Note: the PDK is modified. The flow below ran on ASAP7 with modified .lib files, in which the cells' delays, pin capacitances and power were randomly rescaled. The results are therefore not those of the original ASAP7. The other PDK files (.lef, .gds, wire RC) are unchanged.

### src/rtl/reg_bank_arbiter_pkg.sv
// Shared register-map definitions: default bank geometry and the fabric FSM encoding.
package reg_bank_arbiter_pkg;

   localparam int DEFAULT_NUM_REGISTERS = 32;
   localparam int DEFAULT_DATA_WIDTH    = 8;

   typedef enum logic [1:0] {
      ST_IDLE = 2'd0,
      ST_ACK  = 2'd1,
      ST_HOLD = 2'd2
   } fab_state_t;

endpackage

### src/rtl/reg_bank_storage.sv
// Register array with an SPI write port (RO-gated, wins on collision), a fabric
// write port, and two asynchronous read ports returning 0 outside the bank.
module reg_bank_storage
   import reg_bank_arbiter_pkg::*;
#(
   parameter int NUM_REGISTERS = DEFAULT_NUM_REGISTERS,
   parameter int DATA_WIDTH = DEFAULT_DATA_WIDTH,
   parameter int ADDRESS_WIDTH = $clog2(NUM_REGISTERS),
   parameter logic [NUM_REGISTERS-1:0] RO_MASK = '0
) (
   input  logic                     clk,
   input  logic                     reset,
   input  logic                     spi_we,
   input  logic [ADDRESS_WIDTH-1:0] spi_addr,
   input  logic [DATA_WIDTH-1:0]    spi_wdata,
   input  logic                     fab_we,
   input  logic [ADDRESS_WIDTH-1:0] fab_addr,
   input  logic [DATA_WIDTH-1:0]    fab_wdata,
   output logic [DATA_WIDTH-1:0]    spi_rdata,
   output logic [DATA_WIDTH-1:0]    fab_rdata,
   output logic                     spi_commit
);

   logic [DATA_WIDTH-1:0] bank [NUM_REGISTERS];
   logic spi_in_range;
   logic fab_in_range;
   logic fab_commit;

   assign spi_in_range = 32'(spi_addr) < NUM_REGISTERS;
   assign fab_in_range = 32'(fab_addr) < NUM_REGISTERS;
   assign spi_commit   = spi_we && spi_in_range && !RO_MASK[spi_addr];
   assign fab_commit   = fab_we && fab_in_range;

   // The SPI write is issued last so it owns the register if both ever coincide.
   always_ff @(posedge clk) begin
      if (reset) begin
         for (int i = 0; i < NUM_REGISTERS; i++) begin
            bank[i] <= '0;
         end
      end else begin
         if (fab_commit) begin
            bank[fab_addr] <= fab_wdata;
         end
         if (spi_commit) begin
            bank[spi_addr] <= spi_wdata;
         end
      end
   end

   assign spi_rdata = spi_in_range ? bank[spi_addr] : '0;
   assign fab_rdata = fab_in_range ? bank[fab_addr] : '0;

endmodule

### src/rtl/reg_bank_arbiter.sv
// Register bank shared by an SPI slave (absolute priority) and a fabric
// request/acknowledge port, with per-register SPI change flags.
module reg_bank_arbiter
   import reg_bank_arbiter_pkg::*;
#(
   parameter int NUM_REGISTERS = DEFAULT_NUM_REGISTERS,
   parameter int DATA_WIDTH = DEFAULT_DATA_WIDTH,
   parameter int ADDRESS_WIDTH = $clog2(NUM_REGISTERS),
   parameter logic [NUM_REGISTERS-1:0] RO_MASK = '0
) (
   input  logic                     CLK,
   input  logic                     RESET,
   input  logic [ADDRESS_WIDTH-1:0] SPI_ADDRESS,
   input  logic [DATA_WIDTH-1:0]    SPI_WRITE_DATA,
   input  logic                     SPI_WREN,
   output logic [DATA_WIDTH-1:0]    SPI_READ_DATA,
   input  logic                     F_REQ,
   input  logic                     F_WE,
   input  logic [ADDRESS_WIDTH-1:0] F_ADDR,
   input  logic [DATA_WIDTH-1:0]    F_WDATA,
   output logic                     F_ACK,
   output logic [DATA_WIDTH-1:0]    F_RDATA,
   output logic [NUM_REGISTERS-1:0] CHANGED,
   input  logic [NUM_REGISTERS-1:0] CHANGED_CLR,
   output fab_state_t               dbg_state
);

   fab_state_t state;
   logic ack_q;
   logic accept;
   logic spi_commit;
   logic [DATA_WIDTH-1:0] fab_rdata;
   logic [NUM_REGISTERS-1:0] set_vec;

   // Fabric handshake: F_REQ is the valid and holds F_WE/F_ADDR/F_WDATA stable
   // until F_ACK; a request is taken in IDLE on any cycle without SPI_WREN, and
   // F_ACK is high for the single ACK cycle that follows acceptance.
   assign accept = (state == ST_IDLE) && F_REQ && !SPI_WREN;

   reg_bank_storage #(
      .NUM_REGISTERS (NUM_REGISTERS),
      .DATA_WIDTH    (DATA_WIDTH),
      .ADDRESS_WIDTH (ADDRESS_WIDTH),
      .RO_MASK       (RO_MASK)
   ) u_storage (
      .clk        (CLK),
      .reset      (RESET),
      .spi_we     (SPI_WREN),
      .spi_addr   (SPI_ADDRESS),
      .spi_wdata  (SPI_WRITE_DATA),
      .fab_we     (accept & F_WE),
      .fab_addr   (F_ADDR),
      .fab_wdata  (F_WDATA),
      .spi_rdata  (SPI_READ_DATA),
      .fab_rdata  (fab_rdata),
      .spi_commit (spi_commit)
   );

   always_ff @(posedge CLK) begin
      if (RESET) begin
         state   <= ST_IDLE;
         ack_q   <= 1'b0;
         F_RDATA <= '0;
      end else begin
         ack_q <= 1'b0;
         case (state)
            ST_IDLE: begin
               if (accept) begin
                  state   <= ST_ACK;
                  ack_q   <= 1'b1;
                  F_RDATA <= fab_rdata;
               end
            end
            ST_ACK:  state <= ST_HOLD;
            default: state <= ST_IDLE;
         endcase
      end
   end

   // A reset landing in the ACK cycle drops the transfer, so the pulse is masked.
   assign F_ACK     = ack_q & ~RESET;
   assign dbg_state = state;

   always_comb begin
      set_vec = '0;
      for (int i = 0; i < NUM_REGISTERS; i++) begin
         if (spi_commit && (32'(SPI_ADDRESS) == i)) begin
            set_vec[i] = 1'b1;
         end
      end
   end

   // Set beats clear when both hit the same bit in one cycle.
   always_ff @(posedge CLK) begin
      if (RESET) begin
         CHANGED <= '0;
      end else begin
         CHANGED <= (CHANGED & ~CHANGED_CLR) | set_vec;
      end
   end

endmodule

### config.mk
export PLATFORM = asap7
export DESIGN_NAME = reg_bank_arbiter
export DESIGN_NICKNAME = d
export VERILOG_FILES = /design/src/rtl/reg_bank_arbiter_pkg.sv /design/src/rtl/reg_bank_storage.sv /design/src/rtl/reg_bank_arbiter.sv
export SDC_FILE = /design/constraint.sdc
export NUM_CORES = 1
export LEC_CHECK = 0
export BUFFER_PORTS_ARGS = -buffer_cell BUFx4_ASAP7_75t_R
export CORE_UTILIZATION = 45
export CORNER = TC
export DETAILED_ROUTE_END_ITERATION = 6
export GPL_ROUTABILITY_DRIVEN = 0
export HOLD_SLACK_MARGIN = 15.0
export SYNTH_ARGS = -nofsm -noshare
export SYNTH_HDL_FRONTEND = slang
export SYNTH_HIERARCHICAL = 1
export SYNTH_MINIMUM_KEEP_SIZE = 0
export SYNTH_SLANG_ARGS = --single-unit
export TC_NLDM_LIB_FILES = /design/modified/asap7sc7p5t_AO_RVT_TT_nldm_211120.lib /design/modified/asap7sc7p5t_INVBUF_RVT_TT_nldm_220122.lib /design/modified/asap7sc7p5t_OA_RVT_TT_nldm_211120.lib /design/modified/asap7sc7p5t_SIMPLE_RVT_TT_nldm_211120.lib /design/modified/asap7sc7p5t_SEQ_RVT_TT_nldm_220123.lib
### constraint.sdc
# times in ps, capacitances in fF
create_clock -name CLK -period 710 [get_ports CLK]
set_clock_uncertainty 15 [all_clocks]
set_input_delay 71 -clock CLK [delete_from_list [all_inputs] [get_ports CLK]]
set_output_delay 71 -clock CLK [all_outputs]
set_load 1 [all_outputs]
### asap7_excerpts/config.mk
# Some lines of asap7/config.mk
# The design's config.mk overrides what is set with ?=.
export DONT_USE_CELLS          = *x1p*_ASAP7* *xp*_ASAP7*
export DONT_USE_CELLS          += SDF* ICG*
export MIN_ROUTING_LAYER       ?= M2
export MIN_CLK_ROUTING_LAYER   ?= M4
export MAX_ROUTING_LAYER       ?= M7
### asap7_excerpts/tech.lef
# Some lines of asap7/lef/asap7_tech_1x_201209.lef
LAYER M1
  TYPE ROUTING ;
  DIRECTION VERTICAL ;
  PITCH 0.036 ;
  WIDTH 0.018 ;
END M1
LAYER M2
  TYPE ROUTING ;
  DIRECTION HORIZONTAL ;
  WIDTH 0.018 ;
  PITCH 0.045 0.036 ;
END M2
LAYER M3
  TYPE ROUTING ;
  DIRECTION VERTICAL ;
  PITCH 0.036 ;
  WIDTH 0.018 ;
END M3
LAYER M4
  TYPE ROUTING ;
  DIRECTION HORIZONTAL ;
  PITCH 0.048 ;
  WIDTH 0.024 ;
END M4
LAYER M5
  TYPE ROUTING ;
  DIRECTION VERTICAL ;
  PITCH 0.048 ;
  WIDTH 0.024 ;
END M5
LAYER M6
  TYPE ROUTING ;
  DIRECTION HORIZONTAL ;
  PITCH 0.064 ;
  WIDTH 0.032 ;
END M6
LAYER M7
  TYPE ROUTING ;
  DIRECTION VERTICAL ;
  PITCH 0.064 ;
  WIDTH 0.032 ;
  TYPE ROUTING ;
  DIRECTION VERTICAL ;
END M7
# Some lines of asap7/lef/asap7sc7p5t_28_R_1x_220121a.lef
SITE asap7sc7p5t
  CLASS CORE ;
  SIZE 0.054 BY 0.270 ;
END asap7sc7p5t
### asap7_excerpts/setRC.tcl
# Some lines of asap7/setRC.tcl
# Resistance in kohm and capacitance in fF, per um of wire. Final timing uses extracted values instead.
set_layer_rc -layer M2 -resistance 4.62311E-02 -capacitance 1.84542E-01
set_layer_rc -layer M3 -resistance 3.63251E-02 -capacitance 1.53955E-01
set_layer_rc -layer M4 -resistance 2.03083E-02 -capacitance 1.89434E-01
set_layer_rc -layer M5 -resistance 1.93005E-02 -capacitance 1.71593E-01
set_layer_rc -layer M6 -resistance 1.18619E-02 -capacitance 1.76146E-01
set_layer_rc -layer M7 -resistance 1.25311E-02 -capacitance 1.47030E-01
set_wire_rc -signal -resistance 3.23151E-02 -capacitance 1.73323E-01
set_wire_rc -clock -resistance 5.13971E-02 -capacitance 1.44549E-01
### asap7_excerpts/modified/cells.lib
/* Modified .lib (not the original ASAP7 values) */
/* An excerpt, not the whole library; the values are the modified ones that the flow read. It holds,
   for a selection of cell families, the type with the most total area after synthesis of run 1.
   Some cells of the worst setup path after synthesis of run 1 are included. Some of that path's
   arcs have their delay table, with only the index points near the path's slews and loads. Of an
   arc's conditions, only those that set its delay on the path are kept. The other tables are
   samples, cut to their first index points. All files have the units and conditions of the first.
   Everything else is left out. */
/* /design/modified/asap7sc7p5t_AO_RVT_TT_nldm_211120.lib (modified) */
library (asap7sc7p5t_AO_RVT_TT_nldm_211120) {
  delay_model : table_lookup;
  capacitive_load_unit (1,ff);
  leakage_power_unit : "1pW";
  time_unit : "1ps";
  voltage_unit : "1V";
  nom_voltage : 0.7;
  lu_table_template (delay_template_7x7_x1) {
    variable_1 : input_net_transition;
    variable_2 : total_output_net_capacitance;
  }
  power_lut_template (power_template_7x7_x1) {
    variable_1 : input_transition_time;
    variable_2 : total_output_net_capacitance;
  }
  cell (AO221x1_ASAP7_75t_R) {
    area : 0.1458;
    leakage_power () {
      value : 243.747;
    }
    pin (Y) {
      direction : output;
      function : "(A1 * A2) + (B1 * B2) + (C)";
      internal_power () {
        related_pin : "C";
        when : "(!A1 * !A2 * !B1 * !B2)";
        rise_power (power_template_7x7_x1) {
          index_1 ("5, 10");
          index_2 ("0.72, 1.44");
          values ( \
            "0.0841707, 0.0875551", \
            "0.0821484, 0.0853876" \
          );
        }
      }
    }
    pin (A1) {
      direction : input;
      capacitance : 0.434157;
    }
    pin (A2) {
      direction : input;
      capacitance : 0.402598;
    }
    pin (B1) {
      direction : input;
      capacitance : 0.476409;
    }
    pin (B2) {
      direction : input;
      capacitance : 0.446158;
    }
    pin (C) {
      direction : input;
      capacitance : 0.443125;
    }
  }
  cell (AOI211x1_ASAP7_75t_R) {
    area : 0.17496;
    pin (Y) {
      direction : output;
      function : "(!A1 * !B * !C) + (!A2 * !B * !C)";
      timing () {
        related_pin : "B";
        timing_sense : negative_unate;
        timing_type : combinational;
        when : "(!A1 * A2 * !C)";
        cell_fall (delay_template_7x7_x1) {
          index_1 ("10, 20, 40");
          index_2 ("0.72, 1.44");
          values ( \
            "9.15252, 11.394", \
            "12.0127, 14.5816", \
            "16.1046, 19.5968" \
          );
        }
      }
    }
    pin (A1) {
      direction : input;
      capacitance : 0.755644;
    }
    pin (A2) {
      direction : input;
      capacitance : 0.832653;
    }
    pin (B) {
      direction : input;
      capacitance : 0.810218;
    }
    pin (C) {
      direction : input;
      capacitance : 0.887055;
    }
  }
}
/* /design/modified/asap7sc7p5t_INVBUF_RVT_TT_nldm_220122.lib (modified) */
library (asap7sc7p5t_INVBUF_RVT_TT_nldm_211120) {
  lu_table_template (delay_template_7x7_x1) {
    variable_1 : input_net_transition;
    variable_2 : total_output_net_capacitance;
  }
  cell (BUFx2_ASAP7_75t_R) {
    area : 0.0729;
    leakage_power () {
      value : 222.374;
    }
    pin (Y) {
      direction : output;
      function : "A";
    }
    pin (A) {
      direction : input;
      capacitance : 0.502222;
    }
  }
  cell (BUFx6f_ASAP7_75t_R) {
    area : 0.1458;
    pin (Y) {
      direction : output;
      function : "A";
      timing () {
        related_pin : "A";
        timing_sense : positive_unate;
        timing_type : combinational;
        cell_rise (delay_template_7x7_x1) {
          index_1 ("5, 10, 20");
          index_2 ("5.76, 11.52");
          values ( \
            "19.1636, 23.9264", \
            "21.0968, 25.8664", \
            "24.7881, 29.5379" \
          );
        }
      }
    }
    pin (A) {
      direction : input;
      capacitance : 1.1307;
    }
  }
  cell (INVx1_ASAP7_75t_R) {
    area : 0.04374;
    leakage_power () {
      value : 59.8558;
    }
    pin (Y) {
      direction : output;
      function : "!A";
      timing () {
        related_pin : "A";
        timing_sense : negative_unate;
        timing_type : combinational;
        cell_rise (delay_template_7x7_x1) {
          index_1 ("5, 10, 20");
          index_2 ("0.72, 1.44");
          values ( \
            "7.87415, 11.219", \
            "9.91727, 13.2421", \
            "13.2162, 17.4062" \
          );
        }
      }
    }
    pin (A) {
      direction : input;
      capacitance : 0.42775;
    }
  }
}
/* /design/modified/asap7sc7p5t_OA_RVT_TT_nldm_211120.lib (modified) */
library (asap7sc7p5t_OA_RVT_TT_nldm_211120) {
  lu_table_template (delay_template_7x7_x1) {
    variable_1 : input_net_transition;
    variable_2 : total_output_net_capacitance;
  }
  power_lut_template (power_template_7x7_x1) {
    variable_1 : input_transition_time;
    variable_2 : total_output_net_capacitance;
  }
  cell (OA211x2_ASAP7_75t_R) {
    area : 0.11664;
    leakage_power () {
      value : 205.98;
    }
    pin (Y) {
      direction : output;
      function : "(A1 * B * C) + (A2 * B * C)";
      timing () {
        related_pin : "B";
        timing_sense : positive_unate;
        timing_type : combinational;
        when : "(A1 * A2 * C)";
        cell_fall (delay_template_7x7_x1) {
          index_1 ("20, 40, 80");
          index_2 ("1.44, 2.88, 5.76");
          values ( \
            "48.5643, 53.4324, 61.2169", \
            "57.7506, 62.5543, 70.4005", \
            "74.6057, 79.5426, 87.3559" \
          );
        }
      }
      internal_power () {
        related_pin : "C";
        when : "(!A1 * A2 * B)";
        rise_power (power_template_7x7_x1) {
          index_1 ("5, 10");
          index_2 ("1.44, 2.88, 5.76");
          values ( \
            "0.244484, 0.252515, 0.262775", \
            "0.241924, 0.250135, 0.2611" \
          );
        }
      }
    }
    pin (A1) {
      direction : input;
      capacitance : 0.449045;
    }
    pin (A2) {
      direction : input;
      capacitance : 0.475555;
    }
    pin (B) {
      direction : input;
      capacitance : 0.362307;
    }
    pin (C) {
      direction : input;
      capacitance : 0.372098;
    }
  }
}
/* /design/modified/asap7sc7p5t_SIMPLE_RVT_TT_nldm_211120.lib (modified) */
library (asap7sc7p5t_SIMPLE_RVT_TT_nldm_211120) {
  lu_table_template (delay_template_7x7_x1) {
    variable_1 : input_net_transition;
    variable_2 : total_output_net_capacitance;
  }
  cell (AND3x1_ASAP7_75t_R) {
    area : 0.08748;
    pin (Y) {
      direction : output;
      function : "(A * B * C)";
      timing () {
        related_pin : "C";
        timing_sense : positive_unate;
        timing_type : combinational;
        cell_fall (delay_template_7x7_x1) {
          index_1 ("5, 10, 20");
          index_2 ("2.88, 5.76");
          values ( \
            "28.7735, 40.7039", \
            "31.0954, 43.0106", \
            "35.4248, 47.371" \
          );
        }
      }
    }
    pin (A) {
      direction : input;
      capacitance : 0.395136;
    }
    pin (B) {
      direction : input;
      capacitance : 0.37052;
    }
    pin (C) {
      direction : input;
      capacitance : 0.370034;
    }
  }
  cell (AND4x1_ASAP7_75t_R) {
    area : 0.10206;
    leakage_power () {
      value : 191.626;
    }
    pin (Y) {
      direction : output;
      function : "(A * B * C * D)";
    }
    pin (A) {
      direction : input;
      capacitance : 0.398395;
    }
    pin (B) {
      direction : input;
      capacitance : 0.370189;
    }
    pin (C) {
      direction : input;
      capacitance : 0.368034;
    }
    pin (D) {
      direction : input;
      capacitance : 0.380412;
    }
  }
  cell (NAND2x1_ASAP7_75t_R) {
    area : 0.08748;
    leakage_power () {
      value : 179.734;
    }
    pin (Y) {
      direction : output;
      function : "(!A) + (!B)";
      timing () {
        related_pin : "A";
        timing_sense : negative_unate;
        timing_type : combinational;
        cell_rise (delay_template_7x7_x1) {
          index_1 ("5, 10, 20");
          index_2 ("0.72, 1.44, 2.88");
          values ( \
            "14.8393, 19.0781, 27.3456", \
            "17.2923, 21.6702, 29.9102", \
            "22.5235, 26.8189, 35.161" \
          );
        }
      }
    }
    pin (A) {
      direction : input;
      capacitance : 0.792146;
    }
    pin (B) {
      direction : input;
      capacitance : 0.792265;
    }
  }
  cell (NOR2x1_ASAP7_75t_R) {
    area : 0.08748;
    leakage_power () {
      value : 99.296;
    }
    pin (Y) {
      direction : output;
      function : "(!A * !B)";
    }
    pin (A) {
      direction : input;
      capacitance : 0.831129;
    }
    pin (B) {
      direction : input;
      capacitance : 0.844259;
    }
  }
  cell (NOR2x2_ASAP7_75t_R) {
    area : 0.1458;
    pin (Y) {
      direction : output;
      function : "(!A * !B)";
      timing () {
        related_pin : "B";
        timing_sense : negative_unate;
        timing_type : combinational;
        cell_fall (delay_template_7x7_x1) {
          index_1 ("10, 20");
          index_2 ("2.88, 5.76");
          values ( \
            "11.9785, 16.9954", \
            "15.3933, 20.6171" \
          );
        }
      }
    }
    pin (A) {
      direction : input;
      capacitance : 1.60256;
    }
    pin (B) {
      direction : input;
      capacitance : 1.70219;
    }
  }
  cell (OR4x1_ASAP7_75t_R) {
    area : 0.10206;
    leakage_power () {
      value : 183.872;
    }
    pin (Y) {
      direction : output;
      function : "(A) + (B) + (C) + (D)";
      timing () {
        related_pin : "B";
        timing_sense : positive_unate;
        timing_type : combinational;
        cell_fall (delay_template_7x7_x1) {
          index_1 ("10, 20");
          index_2 ("0.72, 1.44");
          values ( \
            "44.5476, 49.6868", \
            "47.2957, 52.4213" \
          );
        }
      }
    }
    pin (A) {
      direction : input;
      capacitance : 0.417322;
    }
    pin (B) {
      direction : input;
      capacitance : 0.386298;
    }
    pin (C) {
      direction : input;
      capacitance : 0.383444;
    }
    pin (D) {
      direction : input;
      capacitance : 0.397062;
    }
  }
}
/* /design/modified/asap7sc7p5t_SEQ_RVT_TT_nldm_220123.lib (modified) */
library (asap7sc7p5t_SEQ_RVT_TT_nldm_220123) {
  lu_table_template (delay_template_7x7) {
    variable_1 : input_net_transition;
    variable_2 : total_output_net_capacitance;
  }
  power_lut_template (passive_power_template_7x1) {
    variable_1 : input_transition_time;
  }
  cell (DFFHQNx1_ASAP7_75t_R) {
    area : 0.2916;
    leakage_power () {
      value : 487.042;
    }
    pin (QN) {
      direction : output;
      function : "IQN";
      timing () {
        related_pin : "CLK";
        timing_sense : non_unate;
        timing_type : rising_edge;
        cell_rise (delay_template_7x7) {
          index_1 ("5, 10, 20");
          index_2 ("0.72, 1.44, 2.88");
          values ( \
            "48.761, 53.8288, 62.0827", \
            "50.5558, 55.6293, 63.8849", \
            "53.9444, 59.0194, 67.2741" \
          );
        }
      }
    }
    pin (CLK) {
      direction : input;
      capacitance : 0.460494;
      internal_power () {
        when : "(!D * !QN)";
        fall_power (passive_power_template_7x1) {
          index_1 ("5, 10");
          values ( \
            "0.545145, 0.541885" \
          );
        }
      }
    }
    pin (D) {
      direction : input;
      capacitance : 0.542057;
    }
    ff (IQN,IQNN) {
      clocked_on : "CLK";
      next_state : "!D";
    }
  }
}
The following results are with the modified .lib, not the original.
==> Word level (Yosys, flattened, before mapping) <==
Memories as Yosys holds them, arrays and structs flattened. A register that Yosys moved wholly into a read port is not among the register bits.
Index checks and enable logic that the tools add are counted.
{ "totals": {"ram_bits": 256, "elab_cells": 139, "reg_bits": 35, "memories": 2, "rom_bits": 32} }
{ "classes": {"bitwise_logic": 7, "reduce_logical": 43, "n_eq_ne": 33, "muxes": 50, "order_cmp": 1} }
{ "mem_list": {"columns": ["name", "words", "width", "rd", "rd_clocked_by_memory_dff", "write_ports", "line", "rtl"], "rows": [
  ["u_storage.bank", 32, 8, 2, 1, 32, "reg_bank_storage.sv:24", "logic [DATA_WIDTH-1:0] bank [NUM_REGISTERS];"],
  ["(no name shown)", 32, 1, 1, 0, 0, "reg_bank_storage.sv:31", "assign spi_commit = spi_we && spi_in_range && !RO_MASK[spi_addr];"]
]} }
{ "ops": {"columns": ["cell", "count"], "rows": [
  ["$eq 5x5->1 const B", 16],
  ["$mux 1", 44],
  ["$eq 5x4->1 const B", 8],
  ["$logic_and 1x1->1", 35],
  ["$and 32x32->32", 1],
  ["$not 32->32", 1],
  ["$or 32x32->32", 1],
  ["$eq 5x3->1 const B", 4],
  ["$mux 8", 2],
  ["$reduce_or 8->1", 2],
  ["$eq 5x2->1 const B", 2],
  ["$mux 5", 2],
  ["$lt 5x6->1 const B", 1],
  ["$eq 5x1->1 const B", 1],
  ["$logic_not 5->1", 1],
  ["$pmux 2 s2", 1],
  ["$and 1x1->1", 2],
  ["$eq 2x1->1 const B", 1],
  ["$logic_not 1->1", 2],
  ["$logic_not 2->1", 1],
  ["$mux 2", 1],
  ["$ne 2x2->1 const B", 1],
  ["$not 1->1", 2],
  ["$reduce_and 2->1", 1],
  ["$reduce_or 2->1", 1]
]} }

==> Logic depth before layout (Yosys ltp) <==
Gate-level depths: netlist of run 1.
{ "logic_depth": {"word_depth": 10, "depth_mapped": 12, "mapped_depth_nobuf": 8} }

==> Cells and area by module <==
Netlist of run 1, hierarchy kept.
{ "modules_own_cells": {"columns": ["mod", "instances", "seq_area_each_um2", "area_each_um2", "cells_per_inst"], "rows": [
  ["reg_bank_storage", 1, 74.650, 249.405, 2037],
  ["reg_bank_arbiter", 1, 12.539, 27.717, 224]
]} }

==> Worst setup path after synthesis of run 1 <==
Ideal clock, no wire load.
{ "synth_timing": {"path_kind": "in2reg", "startpoint": "input F_ADDR[2]", "endpoint": "register F_RDATA[4] (read register of u_storage.bank)", "setup_slack_ps": 322.4, "path_buffers": 2, "arrival_ps": 363.9, "setup_time_ps": 8.7, "cell_stages": 10, "required_ps": 686.3, "cell_sequence": "BUFx6f -> NOR2x2 -> AND3x1 -> OA211x2 -> OR4x1 -> OR4x1 -> BUFx3 -> INVx1 -> AND5x1 -> AOI211x1"} }
{ "synth_rtl": {"columns": ["item", "line", "rtl"], "rows": [
  ["from (decl)", "reg_bank_arbiter.sv:19", "input logic [ADDRESS_WIDTH-1:0] F_ADDR,"],
  ["to (decl)", "reg_bank_arbiter.sv:22", "output logic [DATA_WIDTH-1:0] F_RDATA,"]
]} }

==> Worst setup path after layout of run 1 <==
{ "layout_timing": {"startpoint": "input SPI_ADDRESS[1]", "endpoint": "output SPI_READ_DATA[0]"} }
{ "layout_between": {"elab_chain_len": 1} }
{ "layout_rtl": {"columns": ["item", "line", "rtl"], "rows": [
  ["from (decl)", "reg_bank_arbiter.sv:13", "input logic [ADDRESS_WIDTH-1:0] SPI_ADDRESS,"],
  ["$mem_v2 32x8", null, null],
  ["to (decl)", "reg_bank_arbiter.sv:16", "output logic [DATA_WIDTH-1:0] SPI_READ_DATA,"]
]} }
Every way passes these cells.

==> Use of the excerpt's cells after synthesis of run 1 <==
{ "synth_cells_by_type": {"columns": ["cell", "count", "area_um2"], "rows": [
  ["DFFHQNx1", 299, 87.188],
  ["AO221x1", 201, 29.306],
  ["OA211x2", 250, 29.160],
  ["NAND2x1", 277, 24.232],
  ["AND4x1", 145, 14.799],
  ["INVx1", 272, 11.897],
  ["AND3x1", 124, 10.848],
  ["BUFx2", 143, 10.425],
  ["OR4x1", 86, 8.777],
  ["NOR2x1", 79, 6.911],
  ["AOI211x1", 33, 5.774],
  ["BUFx6f", 7, 1.021],
  ["NOR2x2", 1, 0.146],
  ["other types (16)", 344, 36.640],
  ["total", 2261, 277.122]
]} }

==> Worst setup path after synthesis of run 1, arc by arc <==
Ideal clock, no wire load.
{ "synth_path_start": {"path_kind": "in2reg", "port_arrival_ps": 71.0} }
{ "synth_arcs": {"columns": ["cell", "arc", "edges", "in_slew_ps", "fanout", "output_load_fF", "cell_delay_ps", "t_out_ps"], "rows": [
  ["BUFx6f", "A -> Y", "rise -> rise", 0.0, 10, 6.07, 17.5, 88.5],
  ["NOR2x2", "B -> Y", "rise -> fall", 14.8, 9, 3.41, 14.5, 103.0],
  ["AND3x1", "C -> Y", "fall -> fall", 16.9, 8, 2.94, 34.3, 137.3],
  ["OA211x2", "B -> Y", "fall -> fall", 28.4, 1, 0.39, 48.9, 186.2],
  ["OR4x1", "B -> Y", "fall -> fall", 14.5, 1, 0.39, 43.4, 229.6],
  ["OR4x1", "B -> Y", "fall -> fall", 14.7, 1, 0.59, 44.9, 274.6],
  ["BUFx3", "A -> Y", "fall -> fall", 16.5, 1, 0.43, 21.5, 296.0],
  ["INVx1", "A -> Y", "fall -> rise", 6.7, 1, 0.31, 6.7, 302.7],
  ["AND5x1", "C -> Y", "rise -> rise", 6.5, 1, 0.80, 49.3, 352.0],
  ["AOI211x1", "B -> Y", "rise -> fall", 22.7, 1, 0.54, 11.9, 363.9]
]} }
{ "synth_path_end": {"arrival_ps": 363.9, "required_ps": 686.3, "setup_slack_ps": 322.4} }

The following results are with the modified .lib, not the original.
==> results of run 1 <==
[layer usage]
| layer | wire, um | up-vias | GRT usage, % |
|---|---|---|---|
| M1 | - | 8334 | - |
| M2 | 3370 | 13400 | 36.3 |
| M3 | 4680 | 2968 | 31.0 |
| M4 | 1710 | 415 | 6.81 |
| M5 | 431 | 34 | 4.07 |
| M6 | 18 | 11 | 0.103 |
| M7 | 22 | - | 0.308 |
[state kept, by name, summed over array words and instances, names as in the netlist]
register	count
dbg_state	2
ack_q	1
CHANGED	32
F_RDATA	8
u_storage/bank	256
[final cells by class]
cell class / instances / share of cell area (%)
sequential: 299 / 30.2
tap: 182 / 1.84
clock buffer: 25 / 2.42
timing repair buffer: 194 / 6.23
inverter: 278 / 4.26
multi-input combinational: 1459 / 54.8
clock inverter: 7 / 0.293
[cell usage after synthesis]
library cell	n	area, um^2
AND2x2	30	2.62
AND2x4	5	0.729
AND3x1	124	10.8
AND3x2	1	0.102
AND4x1	145	14.8
AND5x1	9	1.05
AO21x1	58	5.07
AO221x1	201	29.3
AO32x1	10	1.17
AO33x2	1	0.146
AOI211x1	33	5.77
BUFx12f	7	1.84
BUFx2	143	10.4
BUFx3	56	4.90
BUFx4f	12	1.40
BUFx6f	7	1.02
DFFHQNx1	299	87.2
INVx1	272	11.9
INVx2	5	0.292
INVx4	1	0.0875
NAND2x1	277	24.2
NOR2x1	79	6.91
NOR2x2	1	0.146
OA211x2	250	29.2
OA22x2	56	8.16
OAI21x1	32	3.73
OR2x2	15	1.31
OR3x1	46	4.02
OR4x1	86	8.78
[power groups by stage]
| stage | Clock (W) | Sequential, W | Combinational [W] |
|---|---|---|---|
| floorplan | 0 | 0.000503 | 0.000107 |
| global placement | 0 | 0.000505 | 0.000129 |
| detailed placement | 0 | 0.000505 | 0.000129 |
| CTS | 0.000452 | 0.000488 | 0.000137 |
| global route | 0.000467 | 0.000487 | 0.000145 |
| finish | 0.000453 | 0.000488 | 0.000142 |
[metrics by stage]
step / total power [W] / worst slack, ps / hold slack, ps
2_1_floorplan: 0.000611 / 322 / 39.8
3_3_place_gp: 0.000634 / 159 / 42.8
3_5_place_dp: 0.000634 / 156 / 42.6
4_1_cts: 0.00108 / 156 / 16.0
5_1_grt: 0.00110 / 121 / 17.0
6_report: 0.00108 / 125 / 21.9
[path summary, 6_finish.rpt]
path | from | endpoint | slack [ps] | cells after the start
setup / recovery | SPI_ADDRESS[1] | SPI_READ_DATA[0] | 125 | 7
hold / removal | CHANGED_CLR[13] | CHANGED[13] | 22 | 5
setup reg to reg | dbg_state[0] | u_storage/bank[25][6] | 214 | 6
hold reg to reg | F_RDATA[7] | F_RDATA[7] | 42 | 1
[cells in the final DEF (no fill, tap or decap), types with 2 or more instances in the layout]
cell      synthesis  final
AND2x2           30     30
AND2x4            5      5
AND3x1          124    124
AND4x1          145    145
AND5x1            9      9
AO21x1           58     58
AO221x1         201    201
AO32x1           10     10
AOI211x1         33     33
BUFx16f           0     16
BUFx2           143     66
BUFx24            0      2
BUFx3            56     10
BUFx4             0    111
BUFx4f           12      4
BUFx5             0      2
BUFx6f            7      5
BUFx8             0      3
DFFHQNx1        299    299
INVx1           272    273
INVx2             5      4
INVx3             0      5
NAND2x1         277    277
NOR2x1           79     79
OA211x2         250    250
OA22x2           56     56
OAI21x1          32     32
OR2x2            15     15
OR3x1            46     46
OR4x1            86     86
[kinds of logic (layout without fill, tap and decap cells)]
kind of cell,count (synthesis),count (layout),share of synthesized area [%]
AO/OA/AOI/OAI,641,641,29.8
AND/OR/NAND/NOR,818,818,27.3
buffers and inverters,503,504,11.5
flip-flops,299,299,31.5
[critical path: cells and delay by family]
kind | cells | cell delay, ps
buf+inv | 3 | 184
compound gates | 1 | 61
simple gates | 3 | 135
[repair_timing]
item / in CTS / in global routing
endpoints found under the hold margin: 35 / 0
hold buffers: 66 / 0
setup endpoints to repair: 0 / 0
==> run_results.csv, run 1 <==
group,metric,value,unit
finish,fin_area,289,um^2
finish,layout-drive-gt1-share,26.1,%
synthesis,synth.distinct_cells,29,
worst_setup_path,crit_top_cell,"OR4x1",
worst_setup_path,required,624,ps
finish,finalNonFillerCells,2444,
pwr,clockPowerShare,41.9,%
floorplanning,start_util,45.5,%
clock_network,clk_latency,106,ps
synthesis,yosysWarnings,33,
finish,multi_input_area,158,um^2
floorplanning,die_x,26.8,um
synthesis,synth_area,277,um^2
worst_setup_path,path_max_fanout,74,
routing,initialDrtViolationCount,1092,
worst_setup_path,arrival,499,ps
floorplanning,fp-row-count,91,
sta,fin_crit,585,ps
sta,rsz0062_at_grt,"false",
pwr,power_density,3750,nW/um^2
worst_setup_path,max_stage_delay,108,ps
worst_setup_path,crit_path_start_kind,"primary input",
worst_setup_path,slowest_stage,"INVx3",
pwr,power.internal,0.000808,W
synthesis,synth_nets,2324,
global_routing,track_usage,16.0,%
worst_setup_path,crit_path_end_kind,"primary output",
finish,fin_util,47.4,%
finish,synthToLayoutAreaGrowth,4.17,%
pwr,power_frac_seq,45.0,%
sta,tightest_slew,273,ps
global_routing,grt_pass1_vias,20200,
pwr,p_leak,497,nW
worst_setup_path,crit_path_cell_trace,"BUFx5 -> INVx3 -> NAND2x1 -> OA211x2 -> OR4x1 -> OR4x1 -> BUFx4",
global_routing,grt-ovfl-total,0,
global_routing,grt_first_pass_wirelength,13800,um
synthesis,synthCells,2261,
sta,max_freq,1710,MHz
status,outcome,"complete, no violations",
pwr,swShare,25.3,%
sta,final_max_slew_viol_count,0,
clock_network,post_cts_resized,0,
routing,viasPerCell,10.3,
finish,fillers,3127,
clock_network,cts_buffers,19,
routing,wl,10200,um
clock_network,root_buffer,"BUFx8",
placement,dp_hpwl,7050,um
routing,drtAntennaViolNets,0,
pwr,power.switching,0.000275,W
routing,wl_per_cell,4.19,um
floorplanning,die_h,26.8,um
finish,fin_nets,2314,
floorplanning,die_area,719,um^2
placement,io_buffers,113,
finish,regArea,87.2,um^2
sta,setup-tns-final,0,ps
placement,dp_cells,2346,
clock_network,cts_buffer_depth,3,
min_path,hp-class,"in2reg",
clock_network,cts_tree,"done",
routing,dr_total_vias,25100,
sta,post-route-period-util,82.4,%
synthesis,postSynthAreaPerCell,0.123,um^2
floorplanning,io_pins,114,
sta,setup_viol,0,
clock_network,cts.sinks,299,
placement,placed_cell_area,276,um^2
clock_network,htree_levels,1,
run,cap_violations,0,
pwr,vdd_drop_max,2.61,mV
worst_setup_path,critical_path_class,"in2out",
clock_network,clk_pin_slew,18,ps
clock_network,cts_setup_buffers,0,
sta,slew_headroom,14.5,%
synthesis,ys_seq_area_share,31.5,%
floorplanning,fp.coreArea,609,um^2
global_routing,grt_max_degree,83,
sta,hold_viol_final,0,
synthesis,yosys_register_bits,299,
pwr,pwr-share-comb,13.1,%
routing,first_pass_iters,5,
routing,drc,0,
finish,antenna_cells,0,
Power figures use the tool's default switching activity.
==> inputs of run 2 (changes only) <==
ABC_AREA = 1   (was default)
PLACE_DENSITY = 0.66   (was default)
clock period = 531 ps   (was 710 ps; I/O delays follow)
The following results are with the modified .lib, not the original.
==> run_results.csv, run 2 <==
group,metric,value,unit
status,outcome,"complete, no violations",
sta,slew_headroom,12.4,%
run,cap_violations,0,
floorplanning,start_util,45.3,%
worst_setup_path,slowest_stage,"INVx1",
synthesis,synth_top_cell_area_share,23.9,%
synthesis,yosys_most_used_dff,"DFFHQNx1",
clock_network,clk_latency,104,ps
floorplanning,die_x,30.5,um
worst_setup_path,crit_path_end_kind,"primary output",
worst_setup_path,r2r-end,"u_storage/bank[2][1]",
global_routing,grt_pass1_vias,24400,
routing,first_pass_iters,6,
synthesis,yosys_register_bits,299,
finish,reg_top3,"u_storage/bank (256), CHANGED (32), F_RDATA (8)",
finish,synthToLayoutAreaGrowth,7.58,%
global_routing,grt-ovfl-total,0,
clock_network,cts_setup_buffers,0,
clock_network,clk_pin_slew,19,ps
clock_network,root_buffer,"BUFx8",
min_path,hold_depth,5,
routing,wl_per_cell,3.06,um
pwr,vdd_drop_max,2.95,mV
sta,hold_viol_final,0,
min_path,hp-class,"in2reg",
pwr,power_density,3870,nW/um^2
routing,initialDrtViolationCount,430,
routing,dr_total_vias,27100,
worst_setup_path,cp_num_cells,11,
finish,fillers,4017,
clock_network,htree_levels,1,
pwr,power.switching,0.000431,W
synthesis,synthCells,2969,
worst_setup_path,crit_family,"buffers and inverters",
synthesis,postSynthAreaPerCell,0.123,um^2
finish,mostFrequentLayoutCells,"NOR2x1, OAI21x1, AOI21x1, DFFHQNx1, NOR3x1",
synthesis,synth_nets,3032,
floorplanning,die_area,928,um^2
finish,largest_register_ffs,256,
global_routing,track_usage,13.2,%
worst_setup_path,reg2reg_depth,10,
finish,fin_nets,3173,
synthesis,async_reset_ff_share,0,%
worst_setup_path,reg2reg_slack,94,ps
floorplanning,fp-row-count,105,
finish,antenna_cells,0,
sta,setup-tns-final,0,ps
worst_setup_path,arrival,417,ps
min_path,hold_path_end,"F_RDATA[7]",
synthesis,synth_area,365,um^2
routing,drtAntennaViolNets,0,
global_routing,grt_max_degree,74,
clock_network,cts_tree,"done",
routing,viasPerCell,8.02,
pwr,p_leak,588,nW
finish,top_register,"u_storage/bank",
worst_setup_path,path_max_fanout,9,
synthesis,netlist_top_cells_area,"DFFHQNx1, NOR2x1, OAI21x1",
placement,dp_hpwl,7090,um
pwr,clockPowerShare,42.0,%
synthesis,yosysWarnings,33,
sta,rsz0062_at_grt,"false",
pwr,swShare,28.3,%
synthesis,synth.distinct_cells,28,
worst_setup_path,crit_path_cell_trace,"BUFx4 -> INVx1 -> NAND2x1 -> NOR2x1 -> INVx1 -> AOI21x1 -> NOR2x1 -> INVx1 -> NOR2x1 -> NAND2x1 -> BUFx4",
pwr,power.internal,0.00109,W
worst_setup_path,critical_path_class,"in2out",
placement,io_buffers,113,
floorplanning,fp.coreArea,805,um^2
synthesis,synth.most_common_cell,"NOR2x1",
routing,drc,0,
clock_network,cts_buffers,20,
sta,max_freq,2060,MHz
sta,post-route-period-util,91.3,%
finish,final_common_cell,"NOR2x1",
pwr,power_frac_seq,42.9,%
sta,final_max_slew_viol_count,0,
worst_setup_path,r2r-start,"dbg_state[0]",
sta,timing.hold.ws,27.0,ps
worst_setup_path,required,463,ps
floorplanning,io_pins,114,
floorplanning,die_h,30.5,um
worst_setup_path,crit_path_start_kind,"primary input",
synthesis,synth_common_cells,"NOR2x1, OAI21x1, AOI21x1, DFFHQNx1, NOR3x1",
synthesis,synth_top_area_cell,"DFFHQNx1",
synthesis,ys_seq_area_share,23.9,%
worst_setup_path,cp.buffers_inverters,5,
sta,tightest_slew,280,ps
finish,layout-drive-gt1-share,17.1,%
clock_network,cts_buffer_depth,3,
pwr,pwr-share-comb,15.1,%
sta,fin_crit,485,ps
finish,fin_util,48.7,%
clock_network,cts.sinks,299,
clock_network,post_cts_resized,0,
worst_setup_path,max_stage_delay,75,ps
sta,setup_viol,0,
global_routing,grt_first_pass_wirelength,15100,um
min_path,min_from,"SPI_WREN",
routing,wl,10400,um
==> run 2: changes by cell type in the layout (fill, tap and decap cells not counted), sizes merged, moves of 148 or more <==
cell	delta
OA211	-250
AO221	-201
NAND2	-181
OAI21	+435
NOR3	+224
NOR2	+867
AOI21	+428
BUF	+148
==> run 2: kinds of logic after synthesis <==
kind of cell | share of synthesized area (%)
AO/OA/AOI/OAI | 30.9
buffers and inverters | 7.94
flip-flops | 23.9
AND/OR/NAND/NOR | 37.2
==> run 2: worst max-delay path by stage <==
stage / from / to / slack [ps]
after floorplan: dbg_state[0] / u_storage/bank[18][0] / 134
after global placement: SPI_ADDRESS[3] / SPI_READ_DATA[5] / 58
after detailed placement: SPI_ADDRESS[3] / SPI_READ_DATA[2] / 60
after CTS: SPI_ADDRESS[3] / SPI_READ_DATA[5] / 59
after global routing: SPI_ADDRESS[3] / SPI_READ_DATA[2] / 47
final: SPI_ADDRESS[3] / SPI_READ_DATA[6] / 46
==> run 2: power by group through the flow <==
stage	Combinational (W)	Sequential [W]	Clock [W]
2_1_floorplan	0.000168	0.000673	0
3_3_place_gp	0.000211	0.000675	0
3_5_place_dp	0.000212	0.000675	0
4_1_cts	0.000227	0.000652	0.000638
5_1_grt	0.000235	0.000650	0.000658
6_report	0.000230	0.000652	0.000638
==> run 2: metal layers <==
| layer | vias up | share of wire (%) | GRT usage [%] | wire, um |
|---|---|---|---|---|
| M1 | 9995 | - | - | - |
| M2 | 15400 | 36 | 30.1 | 3790 |
| M3 | 1558 | 53 | 29.4 | 5460 |
| M4 | 155 | 8.7 | 1.98 | 901 |
| M5 | 0 | 2.1 | 2.00 | 221 |
| M6 | 0 | 0 | 0 | 0 |
| M7 | - | 0 | 0 | 0 |
==> run 2: worst register-to-register path, delay by kind of cell (launching register included) <==
family	cells	stage delay [ps]
buffers and inverters	3	56
AND/OR/NAND/NOR	6	262
AO/OA/AOI/OAI	1	26
flip-flops	1	65
==> run 2: stage by stage <==
step	instance area [um^2]	total power (W)	instances	setup WS, ps
6_report	392	0.00152	3385	46.0
2_1_floorplan	365	0.000842	2969	134
4_1_cts	392	0.00152	3385	59.3
5_1_grt	392	0.00154	3385	47.2
3_5_place_dp	373	0.000887	3203	60.4
3_3_place_gp	373	0.000886	3203	58.4
==> run 2: layout make-up <==
| type | count | area [um^2] | area share (%) |
|---|---|---|---|
| clock buffers | 24 | 7.29 | 1.86 |
| inverters | 208 | 9.83 | 2.50 |
| multi-input cells | 2238 | 249 | 63.3 |
| clock inverters | 10 | 1.30 | 0.331 |
| flip-flops and latches | 299 | 87.2 | 22.2 |
| well taps | 263 | 7.67 | 1.95 |
| repair buffers | 343 | 30.5 | 7.79 |
==> run 2: repair_timing <==
item,4_1_cts,5_1_grt
setup endpoints to repair,0,0
hold buffers,148,0
hold endpoints to repair,78,0
==> inputs of run 3 (changes only) <==
ABC_AREA = default   (was 1)
The following results are with the modified .lib, not the original.
==> run_results.csv, run 3 (synthesis results as in run 1) <==
group,metric,value,unit
pwr,p_leak,516,nW
sta,setup-tns-final,0,ps
clock_network,root_buffer,"BUFx8",
sta,tightest_slew,217,ps
routing,viasPerCell,9.96,
sta,slew_headroom,32.2,%
finish,antenna_cells,0,
clock_network,cts_buffers,19,
sta,final_max_slew_viol_count,0,
global_routing,grt_first_pass_wirelength,13500,um
placement,dp_cells,2364,
worst_setup_path,path_max_fanout,75,
pwr,vdd_drop_max,2.33,mV
global_routing,track_usage,15.5,%
sta,post-route-period-util,92.2,%
routing,drc,0,
sta,fin_crit,490,ps
min_path,min_from,"SPI_ADDRESS[2]",
clock_network,clk_latency,106,ps
clock_network,cts_buffer_depth,3,
floorplanning,fp.coreArea,609,um^2
global_routing,grt_max_degree,76,
placement,dp_hpwl,6930,um
clock_network,post_cts_resized,0,
clock_network,htree_levels,1,
worst_setup_path,startpoint,"SPI_ADDRESS[1]",
sta,setup_ws,41.5,ps
floorplanning,start_util,45.5,%
routing,dr_total_vias,25400,
floorplanning,die_h,26.8,um
worst_setup_path,reg2reg_depth,6,
finish,layout-drive-gt1-share,29.3,%
pwr,power_density,4770,nW/um^2
routing,wl,9880,um
finish,fin_nets,2414,
finish,top_register,"u_storage/bank",
finish,synthToLayoutAreaGrowth,7.04,%
finish,final_common_cell,"DFFHQNx1",
min_path,hp-class,"in2reg",
sta,max_freq,2040,MHz
clock_network,cts.sinks,299,
placement,post-place-ws,65.8,ps
status,outcome,"complete, no violations",
global_routing,grt-ovfl-total,0,
routing,initialDrtViolationCount,1148,
clock_network,cts_tree,"done",
sta,hold_viol_final,0,
worst_setup_path,crit_path_end_kind,"primary output",
floorplanning,die_x,26.8,um
floorplanning,fp-row-count,91,
worst_setup_path,r2r-end,"u_storage/bank[28][2]",
floorplanning,io_pins,114,
sta,setup_viol,0,
worst_setup_path,reg2reg_slack,65,ps
finish,finalNonFillerCells,2546,
worst_setup_path,r2r-start,"dbg_state[0]",
clock_network,cts_setup_buffers,0,
finish,reg_top3,"u_storage/bank (256), CHANGED (32), F_RDATA (8)",
worst_setup_path,cp-endpoint,"SPI_READ_DATA[3]",
global_routing,grt_pass1_vias,20700,
worst_setup_path,critical_path_class,"in2out",
floorplanning,die_area,719,um^2
placement,io_buffers,113,
finish,largest_register_ffs,256,
worst_setup_path,arrival,421,ps
finish,mostFrequentLayoutCells,"DFFHQNx1, NAND2x1, INVx1, OA211x2, AO221x1",
finish,fin_util,48.7,%
clock_network,clk_pin_slew,17,ps
worst_setup_path,required,463,ps
routing,wl_per_cell,3.88,um
run,cap_violations,0,
sta,rsz0062_at_grt,"false",
routing,first_pass_iters,5,
worst_setup_path,crit_path_start_kind,"primary input",
routing,drtAntennaViolNets,0,
-- run 3: per-stage QoR --
step,instance area [um^2],hold slack [ps],total power [W]
after CTS,297,15.3,0.00141
after global placement,278,43.4,0.000847
final,297,21.1,0.00142
after detailed placement,278,44.3,0.000848
after floorplan,277,39.8,0.000816
after global routing,297,19.4,0.00143
-- run 3: critical path, cell delays in order --
cell and delay, ps:
BUFx5 26, BUFx6f 40, NAND2x1 30, OA211x2 64, OR4x1 49, OR4x1 59, BUFx4 39
-- run 3: layout make-up --
class                   instances  area [um^2]
fillers                      3021          312
multi-input cells            1459          158
flip-flops and latches        299         87.2
repair buffers                294         25.8
inverters                     278         12.3
clock buffers                  21         5.89
well taps                     182         5.31
clock inverters                13         2.11
-- run 3: repair_timing --
item                                    in CTS  in global routing
endpoints found under the hold margin      253                  0
hold buffers                               148                  0
endpoints found under the setup margin       0                  0
-- run 3: layer usage --
| layer | global-route usage, % | vias to the layer above | routed length (um) |
|---|---|---|---|
| M7 | 0 | - | 0 |
| M6 | 0 | 0 | 16 |
| M5 | 3.33 | 16 | 370 |
| M4 | 6.95 | 388 | 1760 |
| M3 | 30.7 | 3001 | 4630 |
| M2 | 34.7 | 13400 | 3110 |
| M1 | - | 8536 | - |
-- run 3: how the worst min path moves through the flow --
stage	endpoint	depth (start not counted)	slack, ps
5_1_grt	CHANGED[1]	3	19
3_5_place_dp	F_RDATA[7]	1	44
6_report	CHANGED[9]	3	21
4_1_cts	CHANGED[12]	3	15
2_1_floorplan	F_RDATA[7]	1	40
3_3_place_gp	F_RDATA[7]	1	43
-- run 3: where the power goes --
group,switching [W],internal [W],total [W]
Combinational,0.000113,0.0000800,0.000193
Sequential,0.00000743,0.000644,0.000651
Clock,0.000259,0.000312,0.000571
Total,0.000379,0.00104,0.00142
